===== config.mk =====
export PLATFORM = ihp-sg13g2
export DESIGN_NAME = if_stage_pipe_flat
export DESIGN_NICKNAME = d
export VERILOG_FILES = /design/src/rtl/core_pkg.sv /design/src/rtl/if_stage_pipe_if.sv /design/src/rtl/if_id_reg.sv /design/src/rtl/if_stage_pipe.sv /design/src/flat_wrapper.sv
export SDC_FILE = /design/constraint.sdc
export NUM_CORES = 1
export LEC_CHECK = 0
export BUFFER_PORTS_ARGS = -buffer_cell sg13g2_buf_2
export CORE_UTILIZATION = 45
export DETAILED_ROUTE_END_ITERATION = 8
export MAX_ROUTING_LAYER = Metal4
export PLACE_DENSITY = 0.78
export SLEW_MARGIN = 10
export SYNTH_ARGS = -nofsm -noshare
export SYNTH_HDL_FRONTEND = slang
export SYNTH_SLANG_ARGS = --single-unit

===== constraint.sdc =====
create_clock -name clk -period 2.15 [get_ports clk]
set_input_delay 0 -clock clk [delete_from_list [all_inputs] [get_ports clk]]
set_output_delay 0 -clock clk [all_outputs]
set_load 0.01 [all_outputs]

===== src/rtl/core_pkg.sv =====
// Shared definitions for the core pipeline.
// Holds the fetch-stage state encodings, the pipeline bubble constants and
// the default address width / reset PC used by the stage modules.
package core_pkg;

    localparam int unsigned DEF_ADDR_W   = 32;
    localparam logic [31:0] DEF_RESET_PC = 32'h0000_0000;

    // A bubble carries a zero instruction word and a cleared valid bit.
    localparam logic [31:0] NOP_INSTR    = 32'h0000_0000;
    localparam logic        BUBBLE_VALID = 1'b0;

    // Encodings are visible on the fetch_state debug port; keep them fixed.
    typedef enum logic [1:0] {
        StFetch    = 2'd0,
        StStall    = 2'd1,
        StRedirect = 2'd2
    } fetch_state_e;

endpackage


===== src/rtl/if_stage_pipe_if.sv =====
// Fetch-stage bus bundle.
// Groups the hazard/redirect controls, the instruction-memory read port and
// the IF/ID register outputs.
//   slave  : the fetch stage (consumes controls + imem data, drives addr/IF-ID)
//   master : the surrounding core / testbench
interface if_stage_pipe_if #(
    parameter int unsigned ADDR_W = 32
);
    logic              hazard;
    logic              branch_taken;
    logic [ADDR_W-1:0] branch_addr;
    logic [ADDR_W-1:0] imem_addr;
    logic [ADDR_W-1:0] imem_rdata;
    logic [ADDR_W-1:0] if_id_pc;
    logic [ADDR_W-1:0] if_id_instr;
    logic              if_id_valid;

    modport slave (
        input  hazard, branch_taken, branch_addr, imem_rdata,
        output imem_addr, if_id_pc, if_id_instr, if_id_valid
    );

    modport master (
        output hazard, branch_taken, branch_addr, imem_rdata,
        input  imem_addr, if_id_pc, if_id_instr, if_id_valid
    );
endinterface


===== src/rtl/if_id_reg.sv =====
// Generic pipeline register carrying pc/instr/valid between two stages.
// Ports:
//   clk, rst           clock, async active-low reset
//   freeze             hold current contents
//   flush              load a bubble (wins over freeze)
//   pc_in, instr_in    values captured on a normal advance (valid set to 1)
//   pc_out, instr_out, valid_out  registered contents
module if_id_reg
    import core_pkg::*;
#(
    parameter int unsigned ADDR_W = DEF_ADDR_W
) (
    input  logic              clk,
    input  logic              rst,
    input  logic              freeze,
    input  logic              flush,
    input  logic [ADDR_W-1:0] pc_in,
    input  logic [ADDR_W-1:0] instr_in,
    output logic [ADDR_W-1:0] pc_out,
    output logic [ADDR_W-1:0] instr_out,
    output logic              valid_out
);

    logic [ADDR_W-1:0] pc_q, pc_d;
    logic [ADDR_W-1:0] instr_q, instr_d;
    logic              valid_q, valid_d;

    always_comb begin
        pc_d    = pc_q;
        instr_d = instr_q;
        valid_d = valid_q;
        if (flush) begin
            pc_d    = '0;
            instr_d = ADDR_W'(NOP_INSTR);
            valid_d = BUBBLE_VALID;
        end else if (!freeze) begin
            pc_d    = pc_in;
            instr_d = instr_in;
            valid_d = 1'b1;
        end
    end

    always_ff @(posedge clk or negedge rst) begin
        if (!rst) begin
            pc_q    <= '0;
            instr_q <= ADDR_W'(NOP_INSTR);
            valid_q <= BUBBLE_VALID;
        end else begin
            pc_q    <= pc_d;
            instr_q <= instr_d;
            valid_q <= valid_d;
        end
    end

    assign pc_out    = pc_q;
    assign instr_out = instr_q;
    assign valid_out = valid_q;

endmodule


===== src/rtl/if_stage_pipe.sv =====
// Instruction-fetch stage with IF/ID pipeline register.
// Owns the PC, drives the instruction-memory address and captures the fetched
// word plus PC+STEP into IF/ID. Priority per edge: branch_taken > hazard > fetch.
// Ports:
//   clk, rst     clock, async active-low reset
//   fetch_bus    hazard/branch controls, imem port and IF/ID outputs
//   fetch_state  last edge's action (FETCH/STALL/REDIRECT), debug
//   stall_count  saturating count of frozen cycles, debug
module if_stage_pipe
    import core_pkg::*;
#(
    parameter int unsigned       ADDR_W   = DEF_ADDR_W,
    parameter logic [ADDR_W-1:0] RESET_PC = ADDR_W'(DEF_RESET_PC),
    parameter int unsigned       PC_STEP  = 4,
    parameter int unsigned       CNT_W    = 16
) (
    input  logic             clk,
    input  logic             rst,
    if_stage_pipe_if.slave   fetch_bus,
    output logic [1:0]       fetch_state,
    output logic [CNT_W-1:0] stall_count
);

    logic [ADDR_W-1:0] pc_q, pc_d, pc_inc;
    fetch_state_e      state_q, state_d;
    logic [CNT_W-1:0]  stall_cnt_q, stall_cnt_d;

    // Wraps modulo 2^ADDR_W by design.
    assign pc_inc = pc_q + ADDR_W'(PC_STEP);

    // Next state depends only on this edge's inputs, never on state_q, so the
    // unused encoding 2'd3 simply behaves like FETCH.
    always_comb begin
        pc_d        = pc_q;
        state_d     = StFetch;
        stall_cnt_d = stall_cnt_q;
        if (fetch_bus.branch_taken) begin
            pc_d    = fetch_bus.branch_addr;
            state_d = StRedirect;
        end else if (fetch_bus.hazard) begin
            state_d = StStall;
            if (stall_cnt_q != {CNT_W{1'b1}}) begin
                stall_cnt_d = stall_cnt_q + CNT_W'(1);
            end
        end else begin
            pc_d = pc_inc;
        end
    end

    always_ff @(posedge clk or negedge rst) begin
        if (!rst) begin
            pc_q        <= RESET_PC;
            state_q     <= StFetch;
            stall_cnt_q <= '0;
        end else begin
            pc_q        <= pc_d;
            state_q     <= state_d;
            stall_cnt_q <= stall_cnt_d;
        end
    end

    // flush outranks freeze inside the register, matching branch > hazard.
    if_id_reg #(
        .ADDR_W (ADDR_W)
    ) u_if_id_reg (
        .clk       (clk),
        .rst       (rst),
        .freeze    (fetch_bus.hazard),
        .flush     (fetch_bus.branch_taken),
        .pc_in     (pc_inc),
        .instr_in  (fetch_bus.imem_rdata),
        .pc_out    (fetch_bus.if_id_pc),
        .instr_out (fetch_bus.if_id_instr),
        .valid_out (fetch_bus.if_id_valid)
    );

    assign fetch_bus.imem_addr = pc_q;
    assign fetch_state         = state_q;
    assign stall_count         = stall_cnt_q;

endmodule


===== src/flat_wrapper.sv =====
// flat-port wrapper written by rule: the top's interface ports become plain ports
module if_stage_pipe_flat import core_pkg::*;
#(
    parameter int unsigned       ADDR_W   = DEF_ADDR_W,
    parameter logic [ADDR_W-1:0] RESET_PC = ADDR_W'(DEF_RESET_PC),
    parameter int unsigned       PC_STEP  = 4,
    parameter int unsigned       CNT_W    = 16
)
  (clk, rst, fetch_state, stall_count, fetch_bus_hazard, fetch_bus_branch_taken, fetch_bus_branch_addr, fetch_bus_imem_rdata, fetch_bus_imem_addr, fetch_bus_if_id_pc, fetch_bus_if_id_instr, fetch_bus_if_id_valid);
  if_stage_pipe_if #(.ADDR_W(ADDR_W)) fetch_bus_i ();
  input  logic clk;
  input  logic rst;
  output logic [1:0] fetch_state;
  output logic [CNT_W-1:0] stall_count;
  input wire logic [$bits(fetch_bus_i.hazard)-1:0] fetch_bus_hazard;
  input wire logic [$bits(fetch_bus_i.branch_taken)-1:0] fetch_bus_branch_taken;
  input wire logic [$bits(fetch_bus_i.branch_addr)-1:0] fetch_bus_branch_addr;
  input wire logic [$bits(fetch_bus_i.imem_rdata)-1:0] fetch_bus_imem_rdata;
  output wire logic [$bits(fetch_bus_i.imem_addr)-1:0] fetch_bus_imem_addr;
  output wire logic [$bits(fetch_bus_i.if_id_pc)-1:0] fetch_bus_if_id_pc;
  output wire logic [$bits(fetch_bus_i.if_id_instr)-1:0] fetch_bus_if_id_instr;
  output wire logic [$bits(fetch_bus_i.if_id_valid)-1:0] fetch_bus_if_id_valid;
  assign fetch_bus_i.hazard = fetch_bus_hazard;
  assign fetch_bus_i.branch_taken = fetch_bus_branch_taken;
  assign fetch_bus_i.branch_addr = fetch_bus_branch_addr;
  assign fetch_bus_i.imem_rdata = fetch_bus_imem_rdata;
  assign fetch_bus_imem_addr = fetch_bus_i.imem_addr;
  assign fetch_bus_if_id_pc = fetch_bus_i.if_id_pc;
  assign fetch_bus_if_id_instr = fetch_bus_i.if_id_instr;
  assign fetch_bus_if_id_valid = fetch_bus_i.if_id_valid;
  if_stage_pipe #(.ADDR_W(ADDR_W), .RESET_PC(RESET_PC), .PC_STEP(PC_STEP), .CNT_W(CNT_W)) u_core (.clk(clk), .rst(rst), .fetch_bus(fetch_bus_i), .fetch_state(fetch_state), .stall_count(stall_count));
endmodule

==> flow_summary.ini, run 1 <==
[placed_design]
port_buffers = 182
hpwl_um = 18300
place_congestion = 0.733
pre_cts_slack_ps = 389

[timing]
drv_slew = 0
drv_fanout = 1
tightest_slew_ps = 412
skew_ps = 5.31
fmax_mhz = 569
layout_setup_ws_ps = 393
min_period_over_period_pct = 81.7
rsz0062_at_grt = false
min_period_ps = 1760
hold_violations = 0
timing.setup.tns_ps = 0
whs_ps = 5.78
setup_viol = 0
relSlewSlack_pct = 83.6

[synthesis]
synth.area.mux_share_pct = 1.03
yosysWarnings = 1
synth_comb_area_leader = simple AND/OR/NAND/NOR gates
netlist_instances = 615
synth-xor-area-share_pct = 8.35
syn_nets = 683
netlist_area_sq_mm = 0.0106
synth_compound_gate_area_share_pct = 10.4
yosysSeqAreaShare_pct = 53.1
synthDistinctLibCells = 31
synth-seq-cells = 115
synth-simple-area-share_pct = 20.6
postSynthAreaPerCell_sq_um = 17.2
synth_area_leaders = dfrbpq_1 (53%), nand2_1 (9.0%), xnor2_1 (7.0%)
synth_area_leader_cell = dfrbpq_1
yosys.area.top_type_share_pct = 53.1

[detailed_routing]
detailedRoute.firstIterationViolations = 418
ant_nets = 0
wl_metal4_um = 879
wl_um = 26900
viasPerCell = 5.92
wl_metal2_um = 13700
drc = 0
wl_metal3_um = 12300
drtPass1Iterations = 5
avgRoutedWirePerCell_um = 28.4
dr_total_vias = 5608

[floorplan]
fp.dieArea_sq_mm = 0.0355
pin_count = 183
die_x_um = 189
rows = 40
coreArea_sq_mm = 0.0232
tap_cells = 0
die_y_um = 189
start_util_pct = 45.8

[power_and_ir_drop]
power_mw = 6.98
powerDensity_mw_per_mm2 = 470
p_leak_nw = 659
vdd_drop_max_mv = 9.14

[critical_path]
cpLargestDelayFamily = simple AND/OR/NAND/NOR gates
start_kind = register
crit_start = u_core.fetch_bus.imem_addr[3]
worst-setup-path-type = reg2reg
max_stage_delay_ps = 370
arrival_ps = 1990
crit_chain = nand4_1 -> or4_1 -> buf_1 -> buf_1 -> nor4_2 -> xnor2_1 -> o21ai_1
r2r_start = u_core.fetch_bus.imem_addr[3]
critPathMostFrequentCell = buf_1
r2r_slack_ps = 390
r2r_end = u_core.fetch_bus.imem_addr[22]
cp_slowest_cell = or4_1
cp_num_buf_inv = 2
required_ps = 2390
crit_fanout = 8
cp-end-kind = register
ff2ff_path_depth = 7

[finish]
area_growth_pct = 39.8
final_common_cell = buf_2
fin_util_pct = 64.1
multi_input_area_sq_mm = 0.00428
diodes = 0
nNetsFinal = 1005
layout-drive-gt1-share_pct = 25.8
seqCellArea_sq_mm = 0.00563
final_cell_mix = buf_2 (184), nand2_1 (132), dfrbpq_1 (115)
fillCellCount = 1061

[worst_hold_path]
min-delay-path-class = in2async

[global_route]
antenna_found_initial = 0
grt_first_pass_wirelength_um = 41100
grt_pass1_vias = 5780
overflow = 0
grt_usage_pct = 14.0
grt_max_degree = 17

[cts]
root_buffer = buf_8
clockBufferDepth = 3
cts_max_level = 5
cts-resized-gates = 0
numCtsBuffers = 49
clk_pin_slew_ps = 20
insertion_delay_ps = 370
numClockSinks = 115
cts_tree = done

[run_status]
violations = max-fanout violations
outcome = complete, but fails checks

[job]
maxCapViolCount = 0
-- Yosys cell counts --
| cell type | number |
|---|---|
| inv_1 | 12 |
| or4_1 | 2 |
| buf_8 | 11 |
| dlygate4sd2_1 | 1 |
| and3_1 | 1 |
| nand2b_1 | 5 |
| nor2_1 | 27 |
| nor4_1 | 5 |
| nand4_1 | 9 |
| nand2_1 | 132 |
| o21ai_1 | 47 |
| nand3b_1 | 1 |
| or3_1 | 1 |
| buf_1 | 32 |
| and2_1 | 9 |
| buf_16 | 1 |
| nand3_1 | 20 |
| buf_4 | 4 |
| nor4_2 | 11 |
| nor3_1 | 17 |
| and4_1 | 4 |
| or3_2 | 1 |
| nor2b_1 | 2 |
| mux2_1 | 6 |
| a21oi_1 | 73 |
| xnor2_1 | 51 |
| a21o_1 | 1 |
| xor2_1 | 10 |
| dfrbpq_1 | 115 |
| buf_2 | 2 |
| or2_1 | 2 |
-- cell type report --
class	count	share of cell area, %
inverter	12	0.440
timing repair buffer	322	22.1
multi-input combinational	437	28.9
clock buffer	49	10.1
sequential	115	38.0
clock inverter	13	0.477
-- registers in the layout, summed over array words and instances (netlist names) --
| name | flops |
|---|---|
| u_core.u_if_id_reg.pc_out | 32 |
| u_core.u_if_id_reg.instr_out | 32 |
| u_core.fetch_state | 2 |
| u_core.fetch_bus.imem_addr | 32 |
| u_core.stall_count | 16 |
| u_core.u_if_id_reg.valid_out | 1 |
-- report_power, final --
| part | total, mW | internal [mW] | switching [mW] |
|---|---|---|---|
| clock | 3.09 | 2.22 | 0.871 |
| sequential | 3.24 | 3.12 | 0.128 |
| combinational | 0.641 | 0.315 | 0.326 |
-- worst reg2reg max path, delay by kind of cell (launching register included) --
kind,cells,stage delay [ps]
AO/OA/AOI/OAI,1,70
flip-flops,1,260
buffers and inverters,2,370
AND/OR/NAND/NOR,3,810
XOR/XNOR,1,120
-- worst max path at each step --
stage | end | slack, ps | depth (start not counted)
3_3_place_gp | u_core.u_if_id_reg.pc_out[22] | 480 | 7
4_1_cts | u_core.fetch_bus.imem_addr[22] | 380 | 7
3_5_place_dp | u_core.fetch_bus.imem_addr[22] | 390 | 7
5_1_grt | u_core.fetch_bus.imem_addr[22] | 190 | 7
2_1_floorplan | u_core.fetch_bus.imem_addr[27] | 810 | 8
6_report | u_core.fetch_bus.imem_addr[22] | 390 | 7
-- repair_timing --
item,4_1_cts,5_1_grt
hold buffers,67,0
setup buffers,0,0
endpoints found under the hold margin,71,0
-- kinds of logic after synthesis --
| kind of cell | Yosys count |
|---|---|
| AO/OA/AOI/OAI | 121 |
| XOR/XNOR | 61 |
| buffers and inverters | 63 |
| flip-flops | 115 |
| multiplexers | 6 |
| AND/OR/NAND/NOR | 249 |
-- routing by layer --
metal | share of wire, % | track usage [%]
Metal5 | 0 | -
Metal4 | 3.3 | 0.138
Metal3 | 46 | 15.9
Metal2 | 51 | 25.3
-- through the flow --
stage | instance area, sq um | cells
after CTS | 14800 | 948
after floorplan | 10600 | 615
after global placement | 12200 | 819
after global routing | 14800 | 948
final | 14800 | 948
after detailed placement | 12200 | 819
No activity file was read; power rests on OpenSTA's default activity.
==> run 2: changes to the inputs <==
==> constraint.sdc (replaced) <==
create_clock -name clk -period 1.65 [get_ports clk]
set_input_delay 0 -clock clk [delete_from_list [all_inputs] [get_ports clk]]
set_output_delay 0 -clock clk [all_outputs]
set_load 0.01 [all_outputs]
==> run 2 against run 1 <==
Against the previous run: the run still ends with max-fanout violations unresolved; count of clock-buffer cells in the layout stayed put; worst hold slack better by 160 ps; die area stayed put; combinational power is 31% higher; via count is 1.2% lower; maximum frequency is 15% higher; utilization is 0.15 points higher; critical path depth is 1 lower; critical path type unchanged; critical endpoint is now u_core.fetch_bus.imem_addr[16].
==> flow_summary.ini, run 2 (synthesized netlist as in run 1, its figures left out) <==
[critical_path]
arrival_ps = 1770
cpLargestDelayFamily = simple AND/OR/NAND/NOR gates
cp_slowest_cell = nor4_2
worst-setup-path-type = reg2reg
required_ps = 1890
crit_chain = nand4_1 -> buf_1 -> nor4_2 -> and4_1 -> xnor2_1 -> o21ai_1
start_kind = register
crit_fanout = 8
cp_num_buf_inv = 1
max_stage_delay_ps = 420
cp-end-kind = register

[cts]
root_buffer = buf_8
cts_tree = done
numClockSinks = 115
insertion_delay_ps = 370
clockBufferDepth = 3
numCtsBuffers = 49
clk_pin_slew_ps = 20
cts_max_level = 5
cts-resized-gates = 0

[finish]
nNetsFinal = 1010
final_cell_area_sq_mm = 0.0149
fin_util_pct = 64.2
fillCellCount = 1075
final_cell_mix = buf_2 (183), nand2_1 (132), dfrbpq_1 (115)
final_common_cell = buf_2
layout-drive-gt1-share_pct = 25.6
area_growth_pct = 40.2
diodes = 0

[timing]
setup_viol = 0
min_period_over_period_pct = 92.8
drv_fanout = 1
skew_ps = 6.00
relSlewSlack_pct = 81.3
hold_violations = 0
drv_slew = 0
rsz0062_at_grt = false
layout_setup_ws_ps = 119
tightest_slew_ps = 468
min_period_ps = 1530
whs_ps = 167
timing.setup.tns_ps = 0
fmax_mhz = 653

[global_route]
grt_pass1_vias = 5781
grt_max_degree = 17
grt_usage_pct = 14.3
grt_first_pass_wirelength_um = 41800
antenna_found_initial = 0
overflow = 0

[detailed_routing]
drtPass1Iterations = 4
detailedRoute.firstIterationViolations = 331
viasPerCell = 5.81
wl_um = 27000
wl_metal3_um = 12300
highest_layer = Metal4
dr_total_vias = 5540
drc = 0
ant_nets = 0
wl_metal4_um = 674
wl_metal2_um = 14100
avgRoutedWirePerCell_um = 28.4

[placed_design]
place_area_sq_mm = 0.0122
hpwl_um = 18600
place_congestion = 0.732
port_buffers = 182
pre_cts_slack_ps = 135

[floorplan]
tap_cells = 0
die_x_um = 189
die_y_um = 189
coreArea_sq_mm = 0.0232
fp.dieArea_sq_mm = 0.0355
start_util_pct = 45.8
pin_count = 183
rows = 40

[power_and_ir_drop]
powerDensity_mw_per_mm2 = 611
p_leak_nw = 652
vdd_drop_max_mv = 13.8

[run_status]
outcome = complete, but fails checks
violations = max-fanout violations

[job]
maxCapViolCount = 0

[worst_hold_path]
min-delay-path-class = in2reg
## run 2: final timing paths
path                                          startpoint                               end  slack, ps  depth (start not counted)
max                        u_core.fetch_bus.imem_addr[3]    u_core.fetch_bus.imem_addr[16]        120                          6
min                               fetch_bus_branch_taken             u_core.fetch_state[1]        170                          2
max reg2reg                u_core.fetch_bus.imem_addr[3]    u_core.fetch_bus.imem_addr[16]        120                          6
min reg2reg                        u_core.stall_count[6]             u_core.stall_count[6]        290                          2
max in group asynchronous                            rst  u_core.u_if_id_reg.instr_out[14]        820                          4
min in group asynchronous                            rst  u_core.u_if_id_reg.instr_out[12]        290                          2
## run 2: what timing repair did
action,CTS,global route
hold endpoints to repair,67,0
setup buffers,0,0
hold buffers,67,0
## run 2: where the power goes
part / switching, mW / internal (mW)
Combinational: 0.429 / 0.411
Clock: 1.14 / 2.89
Sequential: 0.157 / 4.06
## run 2: final cells by class
class	instances	area [sq um]	share of cell area (%)
Clock buffer	49	1500	10.1
Clock inverter	13	70.8	0.476
Inverter	12	65.3	0.439
Multi-Input combinational cell	437	4280	28.8
Sequential cell	115	5630	37.9
Timing Repair Buffer	327	3310	22.3
## run 2: through the flow
step | power [mW] | instances
after global placement | 4.96 | 824
final | 9.09 | 953
after CTS | 9.10 | 953
after floorplan | 4.60 | 615
after detailed placement | 4.97 | 824
after global routing | 9.38 | 953
## run 2: metal layers
| layer | track usage (%) | up-vias |
|---|---|---|
| Metal4 | 0.126 | 0 |
| Metal2 | 26.3 | 2560 |
| Metal5 | - | - |
| Metal1 | - | 2840 |
| Metal3 | 16.0 | 140 |
## run 2: worst reg2reg max path, stage by stage, from the launching register on
cell and delay (ps):
dfrbpq_1 270, nand4_1 170, buf_1 130, nor4_2 420, and4_1 260, xnor2_1 90
o21ai_1 60
==> run 3: changes to the inputs <==
--- a/config.mk
+++ b/config.mk
@@ -6,10 +6,12 @@
 export NUM_CORES = 1
 export LEC_CHECK = 0
 export BUFFER_PORTS_ARGS = -buffer_cell sg13g2_buf_2
-export CORE_UTILIZATION = 45
+export CELL_PAD_IN_SITES_DETAIL_PLACEMENT = 1
+export CELL_PAD_IN_SITES_GLOBAL_PLACEMENT = 1
+export CORE_UTILIZATION = 42
 export DETAILED_ROUTE_END_ITERATION = 8
 export MAX_ROUTING_LAYER = Metal4
-export PLACE_DENSITY = 0.78
+export PLACE_DENSITY = 0.89
 export SLEW_MARGIN = 10
 export SYNTH_ARGS = -nofsm -noshare
 export SYNTH_HDL_FRONTEND = slang
==> run 3 against run 2 <==
Against the previous run: the run still ends with max-fanout violations unresolved; utilization down 3.3 points; global-route usage up 1.3 points; die area up 5.8%; clock power up 1%; cell count up 0.84%; count of clock-buffer cells in the layout unchanged; cell area up 0.56%; combinational power up 7.3%.
==> flow_summary.ini, run 3 (synthesized netlist as in run 1, its figures left out) <==
[run_status]
outcome = complete, but fails checks
violations = max-fanout violations

[placed_design]
place_congestion = 0.681
port_buffers = 182
pre_cts_slack_ps = 223
hpwl_um = 20800
dpl.cell_count = 830

[floorplan]
die_x_um = 194
tap_cells = 0
coreArea_sq_mm = 0.0245
fp.dieArea_sq_mm = 0.0376
die_y_um = 194
pin_count = 183
rows = 41
start_util_pct = 43.2

[critical_path]
crit_fanout = 8
worst-setup-path-type = reg2reg
arrival_ps = 1770
required_ps = 1900
start_kind = register
ff2ff_path_depth = 7
cp-end-kind = register

[cts]
root_buffer = buf_8
numCtsBuffers = 49
clk_pin_slew_ps = 20
cts.hold.buffers_added = 69
cts_max_level = 5
clockBufferDepth = 3
cts_tree = done
cts-resized-gates = 0
numClockSinks = 115
postCtsSetupRepairBufs = 0
insertion_delay_ps = 370

[global_route]
grt_max_degree = 17
grt_usage_pct = 15.6
antenna_found_initial = 0
grt_first_pass_wirelength_um = 47600
overflow = 0
grt_pass1_vias = 6096

[timing]
min_period_over_period_pct = 92.0
drv_fanout = 1
skew_ps = 19.6
min_period_ps = 1520
hold_violations = 0
setup_viol = 0
tightest_slew_ps = 352
timing.setup.tns_ps = 0
drv_slew = 0
rsz0062_at_grt = false
fmax_mhz = 659
layout_setup_ws_ps = 132
relSlewSlack_pct = 85.9

[finish]
fillCellCount = 1548
layout-drive-gt1-share_pct = 25.5
multi_input_area_sq_mm = 0.00428
nNetsFinal = 1018
final_common_cell = buf_2
final_cell_mix = buf_2 (183), nand2_1 (132), dfrbpq_1 (115)
fin_cells = 961
diodes = 0
seqCellArea_sq_mm = 0.00563
fin_util_pct = 60.9
area_growth_pct = 41.0

[detailed_routing]
wl_metal2_um = 17300
dr_total_vias = 5716
ant_nets = 0
wl_metal3_um = 13900
drc = 0
wl_metal4_um = 801
highest_layer = Metal4
detailedRoute.firstIterationViolations = 390
wl_um = 32000
viasPerCell = 5.95
drtPass1Iterations = 4
avgRoutedWirePerCell_um = 33.3

[job]
maxCapViolCount = 0

[worst_hold_path]
min-delay-path-class = in2reg
whs_path_depth = 4

[power_and_ir_drop]
p_switching_mw = 1.84
p_leak_nw = 630
p_seq_share_pct = 45.8
internal_power_mw = 7.37
powerDensity_mw_per_mm2 = 616
p_sw_share_pct = 20.0
vdd_drop_max_mv = 7.26
combPwrFrac_pct = 9.8
power_mw = 9.21
p_clk_share_pct = 44.4
==> run 3: final timing paths <==
check	from	endpoint	slack (ps)
worst max-delay path	u_core.fetch_bus.imem_addr[2]	u_core.fetch_bus.imem_addr[7]	130
worst min-delay path	fetch_bus_hazard	u_core.fetch_bus.imem_addr[24]	20
worst max register to register	u_core.fetch_bus.imem_addr[2]	u_core.fetch_bus.imem_addr[7]	130
worst min register to register	u_core.stall_count[10]	u_core.stall_count[10]	290
max in group asynchronous	rst	u_core.fetch_bus.imem_addr[9]	1210
min in group asynchronous	rst	u_core.u_if_id_reg.pc_out[5]	40
==> run 3: per-stage QoR <==
step | area, sq um | hold WS [ps]
final | 15000 | 24.9
after global routing | 15000 | 19.2
after CTS | 15000 | 11.4
after detailed placement | 12200 | 171
after global placement | 12200 | 167
after floorplan | 10600 | 32.2
==> run 3: routing by layer <==
metal   vias to the layer above  GRT usage [%]
Metal4                        0          0.296
Metal2                     2759           29.2
Metal5                        -              -
Metal1                     2850              -
Metal3                      107           17.0
==> run 3: power groups by stage <==
stage	logic [mW]	registers [mW]	clock network (mW)
after floorplan	0.349	4.25	0
after global placement	0.744	4.22	0
after detailed placement	0.769	4.23	0
after CTS	0.883	4.21	4.07
after global routing	0.976	4.24	4.27
final	0.901	4.22	4.09
==> run 3: layout make-up <==
class	count	share of cell area [%]
clock buffer	49	10.1
clock inverter	13	0.473
inverter	12	0.437
multi-input combinational	437	28.6
sequential	115	37.7
timing repair buffer	335	22.7
==> run 3: worst max-delay path, cell delays in order (launching register included) <==
cell	delay (ps)
dfrbpq_1	180
buf_1	170
nand3b_1	190
nor2_1	150
nand2_1	110
xnor2_1	120
o21ai_1	90
dlygate4sd3_1	380
